<file path="src/rtl/trigger_qualifier_if.sv">
// Trigger/done handshake between the qualifier
// and the glitch pulse stage.
interface trigger_qualifier_if;
  logic trigger_out;
  logic done_in;

  modport master (
    output trigger_out,
    input  done_in
  );

  modport slave (
    input  trigger_out,
    output done_in
  );
endinterface

</file>
<file path="src/rtl/trigger_qualifier.sv">
// Trigger qualifier: sync, spike filter, N-edge arm,
// level handshake with glitch stage, re-trigger holdoff.
module trigger_qualifier #(
  parameter int unsigned FILTER_CYCLES  = 8,
  parameter int unsigned EDGE_COUNT     = 1,
  parameter int unsigned HOLDOFF_CYCLES = 1024,
  parameter int unsigned DONE_TIMEOUT   = 0,
  parameter int unsigned INVERT         = 0,
  parameter int unsigned ONESHOT        = 1
) (
  input  logic                clk,
  input  logic                rst_n,
  input  logic                trig_in,
  input  logic                arm,
  trigger_qualifier_if.master hs,
  output logic                armed_indicator,
  output logic                fired_indicator,
  output logic                fault
);

  typedef enum logic [1:0] {
    IDLE,
    ARMED,
    FIRE,
    HOLDOFF
  } state_t;

  localparam logic [7:0]  F_LAST = 8'(FILTER_CYCLES - 1);
  localparam logic [7:0]  F_SAT  = 8'(FILTER_CYCLES);
  localparam logic [15:0] E_LAST = 16'(EDGE_COUNT - 1);
  localparam logic [31:0] T_LAST = DONE_TIMEOUT - 32'd1;
  localparam logic [31:0] H_LAST =
    (HOLDOFF_CYCLES == 0) ? 32'd0 : HOLDOFF_CYCLES - 32'd1;
  localparam logic INV    = (INVERT != 0);
  localparam logic TMO_EN = (DONE_TIMEOUT != 0);
  localparam logic REARM  = (ONESHOT == 0);

  if (FILTER_CYCLES < 1 || FILTER_CYCLES > 255 ||
      EDGE_COUNT < 1 || EDGE_COUNT > 65535 ||
      INVERT > 1 || ONESHOT > 1) begin : g_bad_param
    $error("trigger_qualifier: parameter out of range");
  end

  state_t      state;
  logic        sync1;
  logic        sync2;
  logic        trig_s;
  logic        arm_d;
  logic [7:0]  stable;
  logic [15:0] edge_cnt;
  logic [31:0] tmo_cnt;
  logic [31:0] hold_cnt;
  logic        qual;
  logic        arm_rise;

  // qual fires once, on the cycle the run reaches FILTER_CYCLES
  assign qual     = trig_s && (stable == F_LAST);
  assign arm_rise = arm && !arm_d;

  always_ff @(posedge clk) begin
    if (!rst_n) begin
      state           <= IDLE;
      sync1           <= 1'b0;
      sync2           <= 1'b0;
      trig_s          <= 1'b0;
      arm_d           <= 1'b0;
      stable          <= 8'd0;
      edge_cnt        <= 16'd0;
      tmo_cnt         <= 32'd0;
      hold_cnt        <= 32'd0;
      hs.trigger_out  <= 1'b0;
      armed_indicator <= 1'b0;
      fired_indicator <= 1'b0;
      fault           <= 1'b0;
    end else begin
      sync1  <= trig_in;
      sync2  <= sync1;
      trig_s <= sync2 ^ INV;
      arm_d  <= arm;

      if (!trig_s)
        stable <= 8'd0;
      else if (stable != F_SAT)
        stable <= stable + 8'd1;

      unique case (state)
        IDLE: begin
          if (arm_rise) begin
            state           <= ARMED;
            armed_indicator <= 1'b1;
            fired_indicator <= 1'b0;
            fault           <= 1'b0;
            edge_cnt        <= 16'd0;
          end
        end
        ARMED: begin
          if (!arm) begin
            state           <= IDLE;
            armed_indicator <= 1'b0;
            edge_cnt        <= 16'd0;
          end else if (qual) begin
            if (edge_cnt == E_LAST) begin
              state           <= FIRE;
              armed_indicator <= 1'b0;
              hs.trigger_out  <= 1'b1;
              fired_indicator <= 1'b1;
              tmo_cnt         <= 32'd0;
            end else begin
              edge_cnt <= edge_cnt + 16'd1;
            end
          end
        end
        FIRE: begin
          if (hs.done_in) begin
            state          <= HOLDOFF;
            hs.trigger_out <= 1'b0;
            hold_cnt       <= 32'd0;
          end else if (TMO_EN && tmo_cnt == T_LAST) begin
            state          <= HOLDOFF;
            hs.trigger_out <= 1'b0;
            fault          <= 1'b1;
            hold_cnt       <= 32'd0;
          end else begin
            tmo_cnt <= tmo_cnt + 32'd1;
          end
        end
        HOLDOFF: begin
          if (hold_cnt == H_LAST) begin
            if (REARM && arm) begin
              state           <= ARMED;
              armed_indicator <= 1'b1;
              edge_cnt        <= 16'd0;
            end else begin
              state <= IDLE;
            end
          end else begin
            hold_cnt <= hold_cnt + 32'd1;
          end
        end
        default: state <= IDLE;
      endcase
    end
  end

endmodule

</file>
<file path="src/flat_wrapper.sv">
// flat-port wrapper written by rule: the top's interface ports become plain ports
module trigger_qualifier_flat 
#(
  parameter int unsigned FILTER_CYCLES  = 8,
  parameter int unsigned EDGE_COUNT     = 1,
  parameter int unsigned HOLDOFF_CYCLES = 1024,
  parameter int unsigned DONE_TIMEOUT   = 0,
  parameter int unsigned INVERT         = 0,
  parameter int unsigned ONESHOT        = 1
)
  (clk, rst_n, trig_in, arm, armed_indicator, fired_indicator, fault, hs_trigger_out, hs_done_in);
  trigger_qualifier_if hs_i ();
  input  logic clk;
  input  logic rst_n;
  input  logic trig_in;
  input  logic arm;
  output logic armed_indicator;
  output logic fired_indicator;
  output logic fault;
  output wire logic [$bits(hs_i.trigger_out)-1:0] hs_trigger_out;
  input wire logic [$bits(hs_i.done_in)-1:0] hs_done_in;
  assign hs_trigger_out = hs_i.trigger_out;
  assign hs_i.done_in = hs_done_in;
  trigger_qualifier #(.FILTER_CYCLES(FILTER_CYCLES), .EDGE_COUNT(EDGE_COUNT), .HOLDOFF_CYCLES(HOLDOFF_CYCLES), .DONE_TIMEOUT(DONE_TIMEOUT), .INVERT(INVERT), .ONESHOT(ONESHOT)) u_core (.clk(clk), .rst_n(rst_n), .trig_in(trig_in), .arm(arm), .hs(hs_i), .armed_indicator(armed_indicator), .fired_indicator(fired_indicator), .fault(fault));
endmodule
</file>
<file path="config.mk">
export PLATFORM = asap7
export DESIGN_NAME = trigger_qualifier_flat
export DESIGN_NICKNAME = d
export VERILOG_FILES = /design/src/rtl/trigger_qualifier_if.sv /design/src/rtl/trigger_qualifier.sv /design/src/flat_wrapper.sv
export SDC_FILE = /design/constraint.sdc
export NUM_CORES = 1
export LEC_CHECK = 0
export BUFFER_PORTS_ARGS = -buffer_cell BUFx3_ASAP7_75t_R
export CAP_MARGIN = 20
export CORE_ASPECT_RATIO = 1.4
export CORE_MARGIN = 0.75
export CORE_UTILIZATION = 50
export CORNER = BC
export DETAILED_ROUTE_END_ITERATION = 10
export PLACE_DENSITY = 0.77
export SYNTH_ARGS = -nofsm -noshare
export SYNTH_HDL_FRONTEND = slang
export SYNTH_SLANG_ARGS = --single-unit
export TNS_END_PERCENT = 5
</file>
<file path="constraint.sdc">
# times in ps, capacitances in fF
create_clock -name clk -period 580 [get_ports clk]
set_input_delay 116 -clock clk [delete_from_list [all_inputs] [get_ports clk]]
set_output_delay 116 -clock clk [all_outputs]
set_load 1 [all_outputs]
</file>
==> results.md <==
- Summed over all layers, the routed wires come to between 700 and 800 um.
- The distinct cell type count of the synthesized netlist is 31.
- The congestion estimate from routability-driven global placement came to approximately 0.57.
- The die outline width is about 9.6 um.
- The clock passes through at most 2 buffers.
- Counting stages on the worst path, the most repeated cell is OR5x1.
- TritonCTS created 9 clock buffers.
- The overall power is ~0.37 mW.
- Net switching is between 20% and 30% of the power.
- The share of layout cells above drive strength 1 is a little over a fifth.
- The largest individual stage delay along the critical path comes from the cell DFFHQNx1.
- The total nets after synthesis is 350.
- The required time at the endpoint of the critical path is 619 ps.
- In this run, placement finished with an instance count of 423.
- The maximum clock frequency is 3470 MHz.
- The repair_antennas step left the layout with diodes totalling 0.
- Measured in cells, the most critical reg-to-reg path has a length of 6.
- The number of nets in the layout is 357.
- STA classifies the critical path endpoint as a flop.
- The cell area power density is 7300 nW/um^2.
- The min-delay analysis places its worst path in the category flop to flop.
- The most common library cell in the layout ignoring fill and taps is DFFHQNx1.
- The slew at the pin with the worst max-slew slack is 116 ps.
- Once detail routing completed, the nets flagged for antenna violations numbered 0.
- Global routing used between 7 and 8% of the available tracks across all layers.
- The total via count in the routed design is just over 3,000.
- The clock share of power is 48.7%.
- The share of the yosys chip area belonging to registers is approximately 40%.
- Setup slack on the worst reg-to-reg path comes out at between 200 and 300 ps.
- The count of fill cells added during filler insertion is ~450.
- The tree is rooted in a BUFx4.
- At the worst endpoint, the arrival time is approximately 330 ps.
- Summed over all nets, the half-perimeter wirelength after detailed placement is 529 um.
- The hold-critical path endpoint is u_core.sync2.
- Post-CTS repair changed the size of 0 cells.
- For this design, the CTS-stage hold fixing added 0 buffers.
- The maximum fanout along the worst path is 20.
- Counting every sink on the clock net gives 65.
- The clock tree from TritonCTS is built.
- The number of setup buffers added after CTS is 0.
- Setup repair after global routing left no endpoint under its margin.
- The starting utilization of the core area is between 50% and 60%.
- The via count of the first global-routing pass is 2,956.
- Cell internal power was estimated by the tool at between 0.2 and 0.3 mW.
- The setup skew after layout is 2.75 ps.
- In this run the static leakage power is just over 30 nW.
- The share of power burned in combinational logic is approximately 5.2%.
- The insertion delay to the later sink of the worst-skew pair is roughly 47 ps.
- Walking the worst path, the cells encountered are OR5x1 > OR4x2 > OR2x2 > OAI21x1 > OR5x1 > AND3x2.
- The mean cell area of the mapped netlist is 0.133 sq um.
- For the final routed database, the setup TNS stands at 0 ps.
- The total I/O pin count is 9.
- The prevailing post-synth register cell is DFFHQNx1.
- Relative to the synthesized area, the layout overhead comes to 10.2%.
- The number of DRC violations after detailed routing is 0.
- The max-slew violation total from the final report was 0.
- For this run, the number of standard cells in the final layout without fillers is 439.
- The analysis attributes to net switching a power of roughly 0.08 mW.
- The core area is 89.7 sq um.
- Port buffering added 7 buffers.
- The endpoint identified for the worst register-to-register timing path is u_core.hold_cnt[23].
- Counting I/O delays and the setup requirement, the final critical path takes about 290 ps.
- The classification of the worst setup path is flop to flop.
- The peak supply drop is 2.87 mV.
- For this run, the slowest stage of the critical path takes 53 ps.
- The global-route wire length before repair is ~1.3 mm.
- The run finished with clean final reports.
- Counting every instance in the synthesized netlist gives around 350.
- The synthesized design contains between 60 and 70 register bits.
- The H-tree was split into 3 levels.
- Sequential cells account for a little under half of the total power.
- The number of design-rule violations left by the first detailed-router iteration is 85.
- The overall die height is ~13 um.
- The pre-antenna-repair detailed-routing pass consisted of 4 iterations.
- The number of synthesis warnings is 1.
- The startpoint class of the critical path is a flop.
- The setup-violating endpoint count in the final report is 0.
- Counting instances, the worst hold path has a depth of 1.
- The per-cell routed wire length is 1.69 um.
- The share of synthesized flip-flops with an asynchronous set or reset is 0%.
- The combined area of all synthesized cells is 46.0 sq um.
- In the layout the commonest cells are DFFHQNx1 (65), OR3x1 (32), AND3x1 (30), INVx1 (22), OAI21x1 (22).
- The total grt overflow is 0.
- The cell row count is just over 40.
- Entering global routing, the biggest net connects 26 pins.
- The full die area is ~120 sq um.
- The worst pin sits at a relative slew slack of 63.9%.
- The count of maximum capacitance violations is 0.
- After clock tree synthesis, the clock-pin slew on the worst setup and hold paths is 17 ps.
- The final critical path takes up about half of the cycle.
- The worst hold path begins at u_core.sync1.
- The count of endpoints failing hold in the final timing report came to 0.
- The reg-to-reg critical path startpoint is u_core.hold_cnt[0].
- The via density per instance is just over 7.
layout make-up:
class / count / area [sq um] / area share, %
multi-input combinational: 246 / 25.2 / 49.6
tie: 1 / 0.0437 / 0.0862
clock buffer: 13 / 2.35 / 4.63
sequential: 65 / 19.0 / 37.4
clock inverter: 3 / 0.248 / 0.489
tap: 82 / 2.39 / 4.71
timing repair buffer: 7 / 0.612 / 1.21
inverter: 22 / 0.962 / 1.90
power by group through the flow:
stage / sequential, mW / clock [mW] / combinational [mW]
after global routing: 0.171 / 0.187 / 0.0201
after CTS: 0.171 / 0.182 / 0.0191
after global placement: 0.177 / 0 / 0.0190
after floorplan: 0.177 / 0 / 0.0173
final: 0.171 / 0.180 / 0.0192
after detailed placement: 0.177 / 0 / 0.0190
per-layer routing:
metal	track usage, %	routed length (um)	vias to the layer above
M7	0	0	-
M6	0	0	0
M5	2.59	15	0
M4	1.91	44	21
M3	17.0	402	126
M2	17.0	281	1679
M1	-	-	1273
worst max-delay path: cells and delay by family (launching register included):
family | cells | cell delay (ps)
and+or+nand+nor | 5 | 173
DFF | 1 | 53
AOI/OAI and AO/OA | 1 | 52
cell usage after synthesis (2+ instances only):
library cell | number | area [sq um]
DFFHQNx1 | 65 | 19.0
OR3x1 | 32 | 2.80
AND3x1 | 30 | 2.62
INVx1 | 22 | 0.962
OAI21x1 | 22 | 2.57
NAND2x1 | 19 | 1.66
OR4x1 | 19 | 1.94
AND4x1 | 14 | 1.43
NOR2x1 | 14 | 1.22
OA211x2 | 14 | 1.63
AND2x2 | 13 | 1.14
OR2x2 | 13 | 1.14
AOI21x1 | 11 | 1.28
AO21x1 | 10 | 0.875
BUFx2 | 9 | 0.656
AND5x1 | 6 | 0.700
OA21x2 | 6 | 0.612
XOR2x2 | 6 | 0.962
AOI211x1 | 3 | 0.525
NOR3x1 | 3 | 0.481
OR5x1 | 3 | 0.350
NAND3x1 | 2 | 0.321
through the flow:
step | worst slack [ps] | hold slack, ps | util [%] | area, sq um
floorplan | 307 | 32.8 | - | 46.0
global placement | 264 | 33.4 | 53.7 | 48.1
detailed placement | 261 | 33.9 | 53.7 | 48.1
CTS | 293 | 32.6 | 56.6 | 50.7
global route | 283 | 33.7 | 56.6 | 50.7
finish | 292 | 32.3 | 56.6 | 50.7
logic make-up (layout without fill, tap and decap cells):
family	count (synthesis)	count (layout)	share of synthesized area (%)
and+or+nand+nor	170	170	34.8
AOI/OAI and AO/OA	70	70	17.8
DFF	65	65	41.2
buffers and inverters	33	45	4.02
xor gates and xnor gates	6	6	2.09
other	1	1	0.0951
sequential cells by signal, indices dropped and copies added, names as in the netlist, 2 cells and up:
| signal | cells |
|---|---|
| u_core.state | 2 |
| u_core.hold_cnt | 32 |
| u_core.stable | 8 |
| u_core.edge_cnt | 16 |
worst max-delay path by stage:
| stage | start | to | slack [ps] |
|---|---|---|---|
| finish | u_core.hold_cnt[0] | u_core.hold_cnt[23] | 292 |
| global route | u_core.hold_cnt[0] | u_core.hold_cnt[23] | 283 |
| CTS | u_core.hold_cnt[0] | u_core.hold_cnt[23] | 293 |
| detailed placement | hs_done_in | u_core.hold_cnt[19] | 261 |
| global placement | hs_done_in | u_core.hold_cnt[19] | 264 |
| floorplan | hs_done_in | u_core.hold_cnt[19] | 307 |
Power figures use the tool's default switching activity.
